### config.mk
export PLATFORM = asap7
export DESIGN_NAME = read_guard
export DESIGN_NICKNAME = d
export VERILOG_FILES = /design/src/rtl/guard_pkg.sv /design/src/rtl/rd_entry_counter.sv /design/src/rtl/read_guard.sv
export SDC_FILE = /design/constraint.sdc
export NUM_CORES = 1
export LEC_CHECK = 0
export BUFFER_PORTS_ARGS = -buffer_cell BUFx2_ASAP7_75t_R
export CAP_MARGIN = 40
export CELL_PAD_IN_SITES_DETAIL_PLACEMENT = 0
export CELL_PAD_IN_SITES_GLOBAL_PLACEMENT = 1
export CORE_MARGIN = 1.5
export CORE_UTILIZATION = 55
export CORNER = WC
export CTS_BUF_LIST = BUFx4_ASAP7_75t_R
export CTS_CLUSTER_DIAMETER = 10
export CTS_CLUSTER_SIZE = 12
export DETAILED_ROUTE_END_ITERATION = 16
export PLACE_DENSITY = 0.93
export SYNTH_ARGS = -nofsm -noshare
export SYNTH_HDL_FRONTEND = slang
export SYNTH_HIERARCHICAL = 1
export SYNTH_MINIMUM_KEEP_SIZE = 0
export SYNTH_SLANG_ARGS = --single-unit
### constraint.sdc
# times in ps, capacitances in fF
create_clock -name clk_i -period 1205 [get_ports clk_i]
set_input_delay 0 -clock clk_i [delete_from_list [all_inputs] [get_ports clk_i]]
set_output_delay 0 -clock clk_i [all_outputs]
set_load 2 [all_outputs]
### src/rtl/guard_pkg.sv
// Types shared by the AXI guard blocks: cause bit positions and snooped read-channel structs.
package guard_pkg;

  typedef enum logic [1:0] {
    CAUSE_TIMEOUT  = 2'd0,
    CAUSE_OVERFLOW = 2'd1,
    CAUSE_UNEXP_R  = 2'd2
  } rd_cause_e;

  typedef logic [3:0] axi_id_t;

  typedef struct packed {
    axi_id_t id;
  } ar_chan_t;

  typedef struct packed {
    axi_id_t id;
    logic    last;
  } r_chan_t;

  typedef struct packed {
    logic     ar_valid;
    ar_chan_t ar;
    logic     r_ready;
  } rd_req_t;

  typedef struct packed {
    logic    ar_ready;
    logic    r_valid;
    r_chan_t r;
  } rd_rsp_t;

endpackage

### src/rtl/rd_entry_counter.sv
// One tracking-table slot: owns an ID, its outstanding read count and the budget countdown.
module rd_entry_counter #(
  parameter int IdW      = 4,
  parameter int NumW     = 4,
  parameter int CntWidth = 10
) (
  input  logic                clk_i,
  input  logic                rst_ni,
  input  logic                flush,
  input  logic                hold,
  input  logic                tick,
  input  logic                alloc,
  input  logic                inc,
  input  logic                dec,
  input  logic [IdW-1:0]      id_in,
  input  logic [CntWidth-1:0] budget,
  output logic                free,
  output logic [IdW-1:0]      id,
  output logic [NumW-1:0]     num_txn,
  output logic                timeout
);

  typedef struct packed {
    logic                free;
    logic [IdW-1:0]      id;
    logic [NumW-1:0]     num_txn;
    logic [CntWidth-1:0] cnt;
  } id_track_t;

  localparam id_track_t TrackIdle = '{free: 1'b1, id: '0, num_txn: '0, cnt: '0};

  id_track_t q;

  assign free    = q.free;
  assign id      = q.id;
  assign num_txn = q.num_txn;
  assign timeout = !q.free && (q.cnt == '0);

  // An expiring entry is released even if it is hit by a handshake in the same cycle.
  always_ff @(posedge clk_i or negedge rst_ni) begin
    if (!rst_ni) begin
      q <= TrackIdle;
    end else if (flush || (!hold && timeout)) begin
      q <= TrackIdle;
    end else if (!hold) begin
      if (alloc) begin
        q.free    <= 1'b0;
        q.id      <= id_in;
        q.num_txn <= NumW'(1);
        q.cnt     <= budget;
      end else if (!q.free) begin
        if (dec && inc) begin
          q.cnt <= budget;
        end else if (dec) begin
          if (q.num_txn == NumW'(1)) begin
            q <= TrackIdle;
          end else begin
            q.num_txn <= q.num_txn - NumW'(1);
            q.cnt     <= budget;
          end
        end else begin
          if (inc) q.num_txn <= q.num_txn + NumW'(1);
          if (tick && q.cnt != '0) q.cnt <= q.cnt - CntWidth'(1);
        end
      end
    end
  end

endmodule

### src/rtl/read_guard.sv
// Passive AXI read watchdog: snoops AR/R handshakes, times outstanding reads per ID,
// and raises sticky irq / reset request on timeout, table overflow or unexpected R.
module read_guard
  import guard_pkg::*;
#(
  parameter int  MaxUniqIds   = 4,
  parameter int  MaxRdTxns    = 8,
  parameter int  PrescalerDiv = 1,
  parameter int  CntWidth     = 10,
  parameter type id_t         = axi_id_t,
  parameter type req_t        = rd_req_t,
  parameter type rsp_t        = rd_rsp_t
) (
  input  logic                clk_i,
  input  logic                rst_ni,
  input  logic                rd_en_i,
  input  logic [CntWidth-1:0] budget_i,
  input  req_t                mst_req_i,
  input  rsp_t                slv_rsp_i,
  input  logic                reset_clear_i,
  output logic                reset_req_o,
  output logic                irq_o,
  output logic [2:0]          irq_cause_o,
  output id_t                 err_id_o
);

  localparam int IdCap = (MaxUniqIds < MaxRdTxns) ? MaxUniqIds : MaxRdTxns;
  localparam int IW    = (IdCap > 1) ? $clog2(IdCap) : 1;
  localparam int NumW  = $clog2(MaxRdTxns + 1);
  localparam int IdW   = $bits(id_t);
  localparam int PW    = (PrescalerDiv > 1) ? $clog2(PrescalerDiv) : 1;

  function automatic logic [IW-1:0] lzc(input logic [IdCap-1:0] v);
    lzc = '0;
    for (int i = IdCap - 1; i >= 0; i--) if (v[i]) lzc = IW'(i);
  endfunction

  function automatic logic [IW-1:0] onehot_to_bin(input logic [IdCap-1:0] oh);
    onehot_to_bin = '0;
    for (int i = 0; i < IdCap; i++) if (oh[i]) onehot_to_bin |= IW'(i);
  endfunction

  logic [PW-1:0] pcnt_q;
  logic          tick, frozen, ar_act, rl_act, same, full, ovf, unexp;
  logic [IdCap-1:0] free, ar_hit, rl_hit, inc, dec, alloc, tmo_raw, tmo;
  logic [IdCap-1:0][IdW-1:0]  ent_id;
  logic [IdCap-1:0][NumW-1:0] ent_num;
  logic [IW-1:0] free_idx, ar_idx, tmo_idx;
  logic [2:0]    cause_q, new_cause;
  id_t           err_id_q, err_id_d, ar_id, r_id;

  assign tick = (pcnt_q == PW'(PrescalerDiv - 1));

  always_ff @(posedge clk_i or negedge rst_ni) begin
    if (!rst_ni)                      pcnt_q <= '0;
    else if (reset_clear_i || tick)   pcnt_q <= '0;
    else                              pcnt_q <= pcnt_q + PW'(1);
  end

  // A pending timeout freezes the whole block until software clears it.
  assign frozen = cause_q[CAUSE_TIMEOUT];
  assign ar_id  = mst_req_i.ar.id;
  assign r_id   = slv_rsp_i.r.id;
  assign ar_act = mst_req_i.ar_valid & slv_rsp_i.ar_ready & rd_en_i & ~frozen & ~reset_clear_i;
  assign rl_act = slv_rsp_i.r_valid & mst_req_i.r_ready & slv_rsp_i.r.last & ~frozen & ~reset_clear_i;

  assign full     = ~|free;
  assign free_idx = lzc(free);
  assign ar_idx   = onehot_to_bin(ar_hit);
  assign tmo      = tmo_raw & {IdCap{~frozen}};
  assign tmo_idx  = lzc(tmo);
  // AR and R-last on the same tracked ID cancel out: count unchanged, budget restarts.
  assign same     = ar_act & rl_act & (ar_id == r_id) & (|rl_hit);

  assign ovf   = ar_act & ~same &
                 ((|ar_hit) ? (ent_num[ar_idx] == NumW'(MaxRdTxns)) : full);
  assign unexp = rl_act & ~(|rl_hit);

  for (genvar i = 0; i < IdCap; i++) begin : g_ent
    assign ar_hit[i] = ~free[i] & (ent_id[i] == ar_id);
    assign rl_hit[i] = ~free[i] & (ent_id[i] == r_id);
    assign inc[i]    = ar_act & ar_hit[i] & (same | (ent_num[i] < NumW'(MaxRdTxns)));
    assign dec[i]    = rl_act & rl_hit[i];
    assign alloc[i]  = ar_act & ~(|ar_hit) & ~full & (free_idx == IW'(i));

    rd_entry_counter #(
      .IdW      (IdW),
      .NumW     (NumW),
      .CntWidth (CntWidth)
    ) u_entry (
      .clk_i   (clk_i),
      .rst_ni  (rst_ni),
      .flush   (reset_clear_i),
      .hold    (frozen),
      .tick    (tick & rd_en_i),
      .alloc   (alloc[i]),
      .inc     (inc[i]),
      .dec     (dec[i]),
      .id_in   (ar_id),
      .budget  (budget_i),
      .free    (free[i]),
      .id      (ent_id[i]),
      .num_txn (ent_num[i]),
      .timeout (tmo_raw[i])
    );
  end

  always_comb begin
    new_cause                 = '0;
    new_cause[CAUSE_TIMEOUT]  = |tmo;
    new_cause[CAUSE_OVERFLOW] = ovf;
    new_cause[CAUSE_UNEXP_R]  = unexp;
    err_id_d                  = err_id_q;
    if (cause_q == '0 && new_cause != '0) begin
      if (|tmo)     err_id_d = ent_id[tmo_idx];
      else if (ovf) err_id_d = ar_id;
      else          err_id_d = r_id;
    end
  end

  always_ff @(posedge clk_i or negedge rst_ni) begin
    if (!rst_ni) begin
      cause_q  <= '0;
      err_id_q <= '0;
    end else if (reset_clear_i) begin
      cause_q  <= '0;
      err_id_q <= '0;
    end else begin
      cause_q  <= cause_q | new_cause;
      err_id_q <= err_id_d;
    end
  end

  assign irq_cause_o = cause_q;
  assign reset_req_o = cause_q[CAUSE_TIMEOUT];
  assign irq_o       = |cause_q;
  assign err_id_o    = err_id_q;

endmodule
# After elaboration in Yosys (flattened, before gate mapping)
# Index checks and enable logic that the tools add are counted.
[totals] reg_bits=84
[op_classes] order_cmp=6 mux=70 n_eq_ne=29 n_addsub=13 n_reduce_logical=73 n_bitwise=57
[op_table] operator="two-way mux 19 bit" n=16
[op_table] operator="two-way mux 14 bit" n=8
[op_table] operator="two-way mux 10 bit" n=8
[op_table] operator="AND 1 bit" n=41
[op_table] operator="zero test 10 bit" n=4
[op_table] operator="two-way mux 4 bit" n=10
[op_table] operator="two-way mux 5 bit" n=8
[op_table] operator="nonzero test 10 bit" n=4
[op_table] operator="subtractor 10 x 1 -> 10 bit (second input constant)" n=4
[op_table] operator="equality test 4 bit" n=9
[op_table] operator="two-way mux 9 bit" n=4
[op_table] operator="nonzero test 3 bit" n=9
[op_table] operator="two-way mux 2 bit" n=10
[op_table] operator="AND reduction 5 bit" n=4
[op_table] operator="nonzero test 5 bit" n=4
[op_table] operator="logical AND 1 bit" n=17
[op_table] operator="adder 4 x 1 -> 4 bit (second input constant)" n=4
[op_table] operator="binary-select mux 4 bit (select 2 bit)" n=2
[op_table] operator="equality test 4 x 1 -> 1 bit (second input constant)" n=4
[op_table] operator="< comparator 4 bit (second input constant)" n=4
[op_table] operator="AND reduction 4 bit" n=4
[op_table] operator="nonzero test 4 bit" n=4
[op_table] operator="OR reduction 4 bit" n=4
[op_table] operator="subtractor 4 x 1 -> 4 bit (second input constant)" n=4
[op_table] operator="other kinds (21)" n=58

# Depth between registers and ports, before layout
# Gate-level depths: netlist (run 1).
[depth] ltp_word=16 ltp_mapped=17 mapped_depth_nobuf=15

# By module
# Netlist (run 1), hierarchy kept.
[modules_own_cells] mod="rd_entry_counter" area_each_um2=22.409 instances=4 seq_area_each_um2=7.203 cells_per_inst=172
[modules_own_cells] mod="read_guard" area_each_um2=23.970 instances=1 seq_area_each_um2=2.654 cells_per_inst=206

# Least setup slack after synthesis (run 1)
# Ideal clock, no wire load.
[synth_path] path_kind="register to register" start="register g_ent[1].u_entry/id[1] (netlist name)" end="register g_ent[1].u_entry/num_txn[2] (netlist name)" arrival_ps=669.2 slack_ps=495.1 stages_incl_launch_ff=18 cell_sequence="DFFASRHQNx1 -> INVx1 -> BUFx2 -> XOR2x2 -> OR5x1 -> NAND2x1 -> NOR2x1 -> INVx1 -> AND4x1 -> AO21x1 -> AND2x2 -> XNOR2x2 -> OAI21x1 -> OA21x2 -> BUFx6f -> AND5x2 -> NOR2x1 -> OAI22x1"
[synth_via] word_cells_on_any_way=26
[synth_lines] element="equality test 4 bit" line="read_guard.sv:81" text="assign rl_hit[i] = ~free[i] & (ent_id[i] == r_id);"
[synth_lines] element="AND 1 bit" line="read_guard.sv:81"
[synth_lines] element="OR reduction 4 bit" line="read_guard.sv:73" text="assign same = ar_act & rl_act & (ar_id == r_id) & (|rl_hit);"
[synth_lines] element="AND 1 bit" line="read_guard.sv:73"
[synth_lines] element="bitwise OR 1 bit" line="read_guard.sv:82" text="assign inc[i] = ar_act & ar_hit[i] & (same | (ent_num[i] < NumW'(MaxRdTxns)));"
[synth_lines] element="AND 1 bit (*)" line="read_guard.sv:82"
[synth_lines] element="via inc[1]" line="read_guard.sv:45" text="logic [IdCap-1:0] free, ar_hit, rl_hit, inc, dec, alloc, tmo_raw, tmo;"
[synth_lines] element="logical AND 1 bit" line="rd_entry_counter.sv:52" text="if (dec && inc) begin"
[synth_lines] element="inequality test 3 x 1 -> 1 bit (no source line)"
[synth_lines] element="AND reduction 4 bit (no source line) (*)"
# Mark *: on every way through the listed nets, which the timed path passes. The rest lies on a longest branch. The select of a mux whose other input is x is not followed.
# A chain may end at the register's enable or synchronous reset.

# Worst setup path in the final report (run 1)
[layout_path] start="register g_ent[2].u_entry/free (netlist name)" end="register g_ent[3].u_entry/q[7] (netlist name)"
[layout_via] word_cells_on_any_way=26
[layout_lines] element="NOT 1 bit" line="read_guard.sv:80" text="assign ar_hit[i] = ~free[i] & (ent_id[i] == ar_id);"
[layout_lines] element="AND 1 bit" line="read_guard.sv:80"
[layout_lines] element="OR reduction 4 bit" line="read_guard.sv:84" text="assign alloc[i] = ar_act & ~(|ar_hit) & ~full & (free_idx == IW'(i));"
[layout_lines] element="NOT 1 bit" line="read_guard.sv:84"
[layout_lines] element="AND 1 bit (2 in series)" line="read_guard.sv:84"
[layout_lines] element="AND 1 bit (*)" line="read_guard.sv:84"
[layout_lines] element="via alloc[3]" line="read_guard.sv:45"
[layout_lines] element="two-way mux 19 bit" line="rd_entry_counter.sv:46" text="if (alloc) begin"
[layout_lines] element="two-way mux 19 bit" line="rd_entry_counter.sv:45" text="end else if (!hold) begin"
[layout_lines] element="two-way mux 19 bit" line="rd_entry_counter.sv:43" text="end else if (flush || (!hold && timeout)) begin"
[layout_lines] element="end signal, assigned" line="rd_entry_counter.sv:42" text="q <= TrackIdle;"
[layout_lines] element="end signal, assigned" line="rd_entry_counter.sv:44" text="q <= TrackIdle;"
[layout_lines] element="end signal, assigned" line="rd_entry_counter.sv:56" text="q <= TrackIdle;"
[layout_lines] element="end, declared" line="rd_entry_counter.sv:32" text="id_track_t q;"
# Marked as above.

==> results of run 1 <==
## layout by cell type, fill, tap and decap left out, types with 33 or more instances in the layout
master / count
BUFx2: 63
AO21x1: 88
NOR2x1: 43
OA21x2: 51
TIEHIx1: 83
DFFASRHQNx1: 83
AND4x1: 37
XNOR2x2: 33
INVx1: 123
AND3x1: 45
## what timing repair did
| action | 4_1_cts | 5_1_grt |
|---|---|---|
| endpoints found under the hold margin | 117 | 1 |
| setup buffers | 0 | 0 |
| hold buffers | 27 | 1 |
## synthesized netlist by cell type (2+ instances only)
cell type    number  area (µm²)
XOR2x2           15        2.41
OA21x2           51        5.21
AND3x1           45        3.94
OR4x2             5       0.583
OR5x1             4       0.467
BUFx4f            6       0.700
AOI21x1          22        2.57
AO22x2            8        1.17
AO21x1           88        7.70
NAND3x2           4        1.17
AOI22x1           2       0.292
OA221x2           4       0.933
AND5x2           13        3.79
BUFx6f            7        1.02
AO222x2           5       0.875
INVx1           123        5.38
XNOR2x2          33        5.29
OR3x1            21        1.84
OR4x1            11        1.12
BUFx3            20        1.75
AND2x2           20        1.75
BUFx2            47        3.43
DFFASRHQNx1      83        31.5
AND4x2            5       0.583
OA211x2          16        1.87
AO32x1           28        3.27
NOR3x1            2       0.321
AND5x1           16        1.87
NOR2x1           43        3.76
NAND2x1          28        2.45
OAI21x1           9        1.05
TIEHIx1           5       0.219
INVx2             4       0.233
AND4x1           37        3.78
OR2x2             2       0.175
OAI22x1           8        1.17
AO221x1          30        4.37
XNOR2x1           4       0.700
BUFx5             4       0.467
XOR2x1            2       0.350
AO22x1            9        1.18
## state kept, by name, summed over array words and instances (netlist names)
signal and flops:
err_id_o 4, g_ent.u_entry/free 4, g_ent.u_entry/id 16, g_ent.u_entry/num_txn 16, g_ent.u_entry/q 40, irq_cause_o 3
## routing by layer
| layer | vias up | GRT usage (%) |
|---|---|---|
| M1 | 3268 | - |
| M2 | 5001 | 26.1 |
| M3 | 701 | 20.6 |
| M4 | 32 | 1.42 |
| M5 | 0 | 1.60 |
| M6 | 0 | 0 |
| M7 | - | 0 |
## layout make-up
cell class	instances	area, µm²
clock buffer	10	1.02
clock inverter	6	0.496
fill	1174	82.1
inverter	127	5.61
multi-input combinational	594	68.7
sequential	83	31.5
tap	104	3.03
tie	83	3.63
timing repair buffer	65	4.87
## power breakdown
group	internal [µW]	total [µW]	switching, µW
registers	42.9	47.2	4.07
logic	16.4	34.7	17.3
clock network	13.6	38.1	24.5
## path summary, 6_finish.rpt
check | from | endpoint | slack, ps | depth (start not counted)
max | g_ent[2].u_entry/free$_DFFE_PN1P_ | g_ent[3].u_entry/q[7]$_DFFE_PN0P_ | 394 | 12
min | budget_i[6] | g_ent[2].u_entry/q[6]$_DFFE_PN0P_ | 4 | 4
max reg2reg | g_ent[2].u_entry/free$_DFFE_PN1P_ | g_ent[3].u_entry/q[7]$_DFFE_PN0P_ | 394 | 12
min reg2reg | irq_cause_o[2]$_DFF_PN0_ | irq_cause_o[2]$_DFF_PN0_ | 90 | 1
max in group asynchronous | rst_ni | g_ent[3].u_entry/free$_DFFE_PN1P_ | 1043 | 6
min in group asynchronous | rst_ni | g_ent[2].u_entry/free$_DFFE_PN1P_ | 13 | 6
## worst max-delay path, stage by stage, from the launching register on
cell	delay [ps]
DFFASRHQNx1	137
INVx1	65
INVx1	36
AND5x1	52
NOR2x1	26
AND3x1	43
AND3x1	47
AND4x1	97
NOR2x1	55
OA211x2	96
AO21x1	56
AO32x1	52
AO22x2	39
## logic make-up after synthesis
group                     after synthesis  share of synthesized area, %
AOI/OAI and AO/OA                     283                          28.3
and+or+nand+nor                       257                          24.4
buffers and inverters                 212                          11.7
DFF                                    83                          27.7
xor gates and xnor gates               54                          7.70
other                                   5                         0.193
## per-stage QoR
stage,util [%],setup slack (ps)
after floorplan,-,495
after global placement,57.3,418
after detailed placement,57.3,417
after CTS,59.1,405
after global routing,59.1,367
final,59.1,394
==> reports/qor.csv, run 1 <==
stage;metric;value;unit
status;status;finished clean;
timing;fin_crit;811;ps
timing;holdWs;4.27;ps
cts;cts_made_buffers;9;
synth;synthCells;894;
worst_setup_path;end_kind;flip-flop;
placement;place_area;115;µm²
route;vias;9002;
floorplanning;io-pin-count;36;
route;wl_per_cell;2.43;µm
placement;place_inst;1028;
route;drt-total-wl;2.60;mm
route;routed.top_layer;M5;
route;wl_m3;1.29;mm
final_layout;drive_gt1_share;27.8;%
timing;tightest_slew;197;ps
floorplanning;fp.dieW;17.4;µm
cts;cts_root_buffer;BUFx4;
floorplanning;start_util;56.5;%
synth;synth_seq_area_share;27.7;%
power_and_ir_drop;power;120;µW
cts;clock_path_buffers;2;
global_route;grt_overflow;0;
timing;fmax;1230;MHz
cts;clkLatencyLatePin;98;ps
global_route;grt_pass1_wl;4.07;mm
worst_setup_path;crit_path_max_fanout;10;
timing;fin_skew;8.80;ps
global_route;grtUsageTotal;10.3;%
timing;rsz0062_at_grt;no;
synth;syn_area;114;µm²
global_route;grt_pass1_vias;7654;
worst_setup_path;cp.required;1297;ps
synth;syn-mean-instance-area;0.127;µm²
timing;maxSlewHeadroom;38.4;%
cts;clkTransAtPathRegs;46;ps
timing;hold_viol_final;0;
synth;synthFlopType;DFFASRHQNx1;
floorplanning;coreArea;201;µm²
cts;cts.sinks;83;
final_layout;antenna_cells;0;
floorplanning;die_area;302;µm²
final_layout;nets;990;
cts;cts_tree;done;
route;m2Wirelength;975;µm
synth;synth-async-reset-ratio;100;%
route;drtAntennaViolNets;0;
synth;synth-seq-cells;83;
global_route;grt_max_degree;59;
power_and_ir_drop;ir_drop;0.531;mV
route;dr.first_iter.drc_count;376;
timing;setup_tns;0;ps
min_path;hold_path.class;input pin to flip-flop;
worst_setup_path;path_class;flip-flop to flip-flop;
run;cap_violations;0;
timing;finalSetupViolations;0;
timing;slew_violations;0;
route;route.detailed.drc;0;
route;viasPerCell;8.40;
floorplanning;die_h;17.4;µm
worst_setup_path;cp-start-kind;flip-flop;
route;dr.pass1.iters;5;
route;dr_wl_m4;310;µm
synth;ys_types;46;
placement;place_congestion;0.588;
cts;htreeDepth;3;
final_layout;syn_to_final_growth;4.58;%
placement;hpwlAfterDp;1.81;mm
power_and_ir_drop;power_density;1010;mW/mm²
final_layout;final_cells;1072;
final_layout;final_area;119;µm²
floorplanning;rows;52;
timing;fin_crit_sh;67.3;%
worst_setup_path;cp_data_arrival_time;903;ps
power_and_ir_drop;p_leak;1.18;µW
synth;yosysWarnings;36;
placement;portBuffers;35;
No activity file was read; power rests on OpenSTA's default activity.
==> run 2, diff against run 1 <==
--- a/config.mk
+++ b/config.mk
@@ -10,13 +10,13 @@
 export CELL_PAD_IN_SITES_DETAIL_PLACEMENT = 0
 export CELL_PAD_IN_SITES_GLOBAL_PLACEMENT = 1
 export CORE_MARGIN = 1.5
-export CORE_UTILIZATION = 55
+export CORE_UTILIZATION = 46
 export CORNER = WC
 export CTS_BUF_LIST = BUFx4_ASAP7_75t_R
 export CTS_CLUSTER_DIAMETER = 10
 export CTS_CLUSTER_SIZE = 12
 export DETAILED_ROUTE_END_ITERATION = 16
-export PLACE_DENSITY = 0.93
+export PLACE_DENSITY = 0.84
 export SYNTH_ARGS = -nofsm -noshare
 export SYNTH_HDL_FRONTEND = slang
 export SYNTH_HIERARCHICAL = 1
==> constraint.sdc (replaced) <==
# times in ps, capacitances in fF
create_clock -name clk_i -period 671 [get_ports clk_i]
set_input_delay 0 -clock clk_i [delete_from_list [all_inputs] [get_ports clk_i]]
set_output_delay 0 -clock clk_i [all_outputs]
set_load 2 [all_outputs]
==> reports/qor.csv, run 2 (synthesis gave the netlist of run 1 again) <==
stage;metric;value;unit
final_layout;top_register;g_ent.u_entry/q;
floorplanning;die_area;350;µm²
placement;portBuffers;35;
cts;clkLatencyLatePin;99;ps
timing;fin_crit;676;ps
cts;cts.sinks;83;
final_layout;regArea;31.5;µm²
power_and_ir_drop;power_density;1710;mW/mm²
final_layout;final_area;131;µm²
placement;place_inst;1143;
route;vias;9550;
final_layout;drive_gt1_share;38.9;%
final_layout;multi_input_area;70.2;µm²
worst_setup_path;cp.required;740;ps
global_route;grt_pass1_vias;8112;
floorplanning;start_util;47.1;%
timing;hold_viol_final;0;
final_layout;nFillCells;1320;
route;viasPerCell;7.87;
global_route;grtUsageTotal;9.25;%
route;dr.first_iter.drc_count;375;
final_layout;largest_reg_flops;40;
route;drt-total-wl;2.73;mm
placement;place_congestion;0.565;
route;wl_per_cell;2.25;µm
worst_setup_path;end_kind;flip-flop;
power_and_ir_drop;ir_drop;0.793;mV
power_and_ir_drop;p_leak;1.45;µW
power_and_ir_drop;p_int;135;µW
placement;hpwlAfterDp;2.02;mm
final_layout;nets;1122;
timing;fin_skew;8.27;ps
worst_setup_path;crit_path_max_fanout;4;
cts;htreeDepth;3;
timing;fin_ws;-4.84;ps
cts;cts_made_buffers;9;
cts;clock_path_buffers;2;
final_layout;syn_to_final_growth;15.4;%
timing;fmax;1480;MHz
floorplanning;fp.dieW;18.7;µm
worst_setup_path;cp-start-kind;flip-flop;
run;cap_violations;0;
final_layout;antenna_cells;0;
power_and_ir_drop;p_switching;87.4;µW
cts;cts_root_buffer;BUFx4;
floorplanning;rows;57;
final_layout;reg_top3;g_ent.u_entry/q: 40 flops, g_ent.u_entry/id: 16 flops, g_ent.u_entry/num_txn: 16 flops;
floorplanning;coreArea;241;µm²
floorplanning;io-pin-count;36;
route;dr.pass1.iters;4;
status;violations;setup timing;
global_route;grt_max_degree;41;
power_and_ir_drop;p_sw_share;39.1;%
power_and_ir_drop;clock_power_share;32.3;%
timing;finalSetupViolations;6;
timing;maxSlewHeadroom;45.7;%
power_and_ir_drop;seqPwrFrac;36.3;%
worst_setup_path;path_class;flip-flop to flip-flop;
worst_setup_path;cp_data_arrival_time;745;ps
cts;clkTransAtPathRegs;45;ps
final_layout;final_common_cell;BUFx2;
status;status;complete, but fails checks;
min_path;hold_path.class;input pin to flip-flop;
timing;tightest_slew;174;ps
global_route;grt_pass1_wl;4.20;mm
route;route.detailed.drc;0;
power_and_ir_drop;p_comb_share;31.4;%
route;drtAntennaViolNets;0;
floorplanning;die_h;18.7;µm
placement;place_area;123;µm²
timing;rsz0062_at_grt;yes;
final_layout;final_cells;1214;
global_route;grt_overflow;0;
timing;slew_violations;0;
final_layout;final_cell_mix;BUFx2, INVx1, AO21x1, DFFASRHQNx1, TIEHIx1;
timing;fin_crit_sh;101;%
cts;cts_tree;done;
[run 2: cell type report]
class / count / area share (%)
multi-input cells: 594 / 53.5
clock inverters: 7 / 0.867
clock buffers: 9 / 0.701
tie cells: 83 / 2.77
flip-flops and latches: 83 / 24.0
well taps: 114 / 2.54
repair buffers: 197 / 11.2
inverters: 127 / 4.38
[run 2: repair_timing]
action / in CTS / in global routing
hold buffers: 31 / 4
endpoints found under the setup margin: 27 / 57
setup buffers: 4 / 16
pin swaps: 3 / 26
endpoints found under the hold margin: 95 / 5
[run 2: power groups by stage]
stage | clock, µW | combinational (µW) | sequential [µW]
global route | 76.9 | 73.3 | 81.5
floorplan | 0 | 53.8 | 83.7
detailed placement | 0 | 65.7 | 83.6
finish | 72.2 | 70.2 | 81.2
CTS | 72.7 | 68.5 | 81.2
global placement | 0 | 65.2 | 83.5
[run 2: metrics by stage]
stage	hold WS (ps)	setup slack [ps]	TNS (ps)	utilization (%)	total power (µW)
after CTS	0.223	-2.82	-7.11	53.2	222
after global routing	0.0408	-21.7	-157	54.4	232
final	4.55	-4.84	-19.1	54.4	224
after detailed placement	42.9	-9.77	-48.8	51.2	149
after global placement	41.0	-5.47	-18.4	51.2	149
after floorplan	-42.8	-20.4	-140	-	137
[run 2: worst max-delay path, stage by stage (launching register included)]
cell and delay [ps]:
DFFASRHQNx1 94, INVx1 26, XOR2x2 43, OR5x1 76, NAND2x1 37, NOR2x1 22
INVx1 15, AND4x1 46, AO21x1 29, AND2x4 34, INVx3 12, AND5x2 51
AND3x1 30, OR4x1 59, NAND2x1 33, AO21x1 36
[run 2: final timing paths]
kind,slack [ps],cells past startpoint,start,to
max in group asynchronous,556,6,rst_ni,g_ent[0].u_entry/free$_DFFE_PN1P_
worst min register to register,86,1,irq_cause_o[2]$_DFF_PN0_,irq_cause_o[2]$_DFF_PN0_
worst max-delay path,-5,15,g_ent[3].u_entry/id[1]$_DFFE_PN0P_,g_ent[1].u_entry/id[2]$_DFFE_PN0P_
worst max register to register,-5,15,g_ent[3].u_entry/id[1]$_DFFE_PN0P_,g_ent[1].u_entry/id[2]$_DFFE_PN0P_
min in group asynchronous,24,6,rst_ni,g_ent[2].u_entry/q[2]$_DFFE_PN0P_
worst min-delay path,5,4,budget_i[5],g_ent[3].u_entry/q[5]$_DFFE_PN0P_
[run 2: routing by layer]
metal  vias up  GRT usage [%]  wire (µm)
M5           0           1.25         22
M6           0              0          0
M1        3533              -          -
M4          19           1.67        283
M2        5351           23.7       1080
M3         647           18.4       1340
M7           -              0          0
==> run 3, diff against run 2 <==
--- a/config.mk
+++ b/config.mk
@@ -17,6 +17,7 @@
 export CTS_CLUSTER_SIZE = 12
 export DETAILED_ROUTE_END_ITERATION = 16
 export PLACE_DENSITY = 0.84
+export SKIP_LAST_GASP = 1
 export SYNTH_ARGS = -nofsm -noshare
 export SYNTH_HDL_FRONTEND = slang
 export SYNTH_HIERARCHICAL = 1
==> reports/qor.csv, run 3 (synthesis gave the netlist of run 1 again) <==
stage;metric;value;unit
final_layout;final_util;54.4;%
worst_setup_path;cp_data_arrival_time;746;ps
worst_setup_path;end_kind;flip-flop;
floorplanning;io-pin-count;36;
worst_setup_path;cp-start-kind;flip-flop;
timing;finalSetupViolations;6;
power_and_ir_drop;power;224;µW
cts;cts.sinks;83;
timing;hold_viol_final;0;
status;status;complete, but fails checks;
placement;portBuffers;35;
power_and_ir_drop;power_density;1710;mW/mm²
placement;post-place-ws;-9.77;ps
power_and_ir_drop;ir_drop;0.793;mV
floorplanning;rows;57;
final_layout;syn_to_final_growth;15.3;%
worst_setup_path;cp.required;740;ps
final_layout;nets;1122;
final_layout;antenna_cells;0;
final_layout;final_common_cell;BUFx2;
cts;clkLatencyLatePin;99;ps
route;m2Wirelength;1.08;mm
global_route;grt_pass1_wl;4.20;mm
timing;maxSlewHeadroom;46.0;%
floorplanning;coreArea;241;µm²
power_and_ir_drop;p_leak;1.45;µW
floorplanning;die_h;18.7;µm
timing;fin_skew;8.15;ps
global_route;grt_overflow;0;
route;wl_per_cell;2.26;µm
route;drt-total-wl;2.74;mm
timing;fmax;1480;MHz
route;dr.first_iter.drc_count;372;
min_path;hold_depth;4;
status;violations;setup timing;
timing;rsz0062_at_grt;yes;
global_route;grt_max_degree;41;
worst_setup_path;critPathLaunch;g_ent[3].u_entry/id[1]$_DFFE_PN0P_;
route;route.detailed.drc;0;
timing;fin_crit_sh;101;%
final_layout;nFillCells;1319;
cts;cts_made_buffers;9;
cts;clkTransAtPathRegs;45;ps
min_path;hp-start;budget_i[5];
run;cap_violations;0;
final_layout;final_cell_mix;BUFx2, INVx1, AO21x1, DFFASRHQNx1, TIEHIx1;
global_route;grtUsageTotal;9.25;%
floorplanning;fp.dieW;18.7;µm
final_layout;reg_top3;g_ent.u_entry/q: 40 flops, g_ent.u_entry/id: 16 flops, g_ent.u_entry/num_txn: 16 flops;
global_route;grt_pass1_vias;8112;
final_layout;top_register;g_ent.u_entry/q;
cts;cts_tree;done;
worst_setup_path;crit_path_max_fanout;4;
final_layout;drive_gt1_share;38.9;%
worst_setup_path;r2r-start;g_ent[3].u_entry/id[1]$_DFFE_PN0P_;
route;drtAntennaViolNets;0;
timing;fin_crit;676;ps
cts;htreeDepth;3;
floorplanning;die_area;350;µm²
cts;clock_path_buffers;2;
worst_setup_path;worstRegToRegCells;15;
route;dr_wl_m4;291;µm
timing;tightest_slew;173;ps
final_layout;multi_input_area;70.2;µm²
timing;fin_ws;-5.20;ps
route;viasPerCell;7.88;
route;wl_m3;1.35;mm
worst_setup_path;path_class;flip-flop to flip-flop;
route;dr.pass1.iters;4;
final_layout;regArea;31.5;µm²
placement;place_congestion;0.565;
route;vias;9572;
placement;hpwlAfterDp;2.02;mm
floorplanning;start_util;47.1;%
final_layout;largest_reg_flops;40;
cts;cts_root_buffer;BUFx4;
min_path;hold_path.class;input pin to flip-flop;
timing;slew_violations;0;
run 3: cell count changes in the layout (fill, tap and decap cells not counted):
cell,delta
BUFx2,+1
BUFx6f,-1
run 3: path summary, 6_finish.rpt:
path	end	slack, ps
max	g_ent[1].u_entry/id[2]$_DFFE_PN0P_	-5
min	g_ent[3].u_entry/q[5]$_DFFE_PN0P_	3
max reg2reg	g_ent[1].u_entry/id[2]$_DFFE_PN0P_	-5
min reg2reg	irq_cause_o[2]$_DFF_PN0_	86
max in group asynchronous	g_ent[0].u_entry/free$_DFFE_PN1P_	556
min in group asynchronous	g_ent[2].u_entry/q[2]$_DFFE_PN0P_	23
run 3: stage by stage:
step                      std cells  TNS [ps]  instance area [µm²]  hold WS, ps
after floorplan                 972      -140                  117        -42.8
after global placement         1143     -18.4                  123         41.0
after detailed placement       1143     -48.8                  123         42.9
after CTS                      1194     -7.11                  128        0.223
after global routing           1214      -169                  131       0.0408
final                          1214     -20.6                  131         3.13
run 3: routing by layer:
metal / share of wire (%) / track usage (%)
M6: 0 / 0
M2: 39 / 23.7
M3: 49 / 18.4
M5: 0.87 / 1.25
M7: 0 / 0
M4: 11 / 1.67
run 3: layout make-up:
class                      count  share of cell area [%]
multi-input combinational    594                    53.6
sequential                    83                    24.0
inverter                     127                    4.38
tie                           83                    2.77
clock buffer                   9                   0.701
timing repair buffer         197                    11.2
tap                          114                    2.54
clock inverter                 7                   0.868
run 3: repair_timing:
| action | 4_1_cts | 5_1_grt |
|---|---|---|
| pin swaps | 3 | 25 |
| hold buffers | 31 | 4 |
| endpoints found under the setup margin | 27 | 57 |
| setup buffers | 4 | 16 |
| endpoints found under the hold margin | 95 | 5 |
| gates cloned | 0 | 0 |
run 3: where the power goes:
| group | switching [µW] | internal (µW) | total (µW) |
|---|---|---|---|
| registers | 4.00 | 77.0 | 81.2 |
| logic | 35.8 | 33.0 | 70.1 |
| clock network | 47.6 | 24.6 | 72.2 |
run 3: critical path, cell delays in order (launching register included):
cell and delay (ps):
DFFASRHQNx1 95, INVx1 26, XOR2x2 43, OR5x1 76
NAND2x1 37, NOR2x1 22, INVx1 15, AND4x1 46
AO21x1 29, AND2x4 34, INVx3 12, AND5x2 51
AND3x1 31, OR4x1 60, NAND2x1 33, AO21x1 36
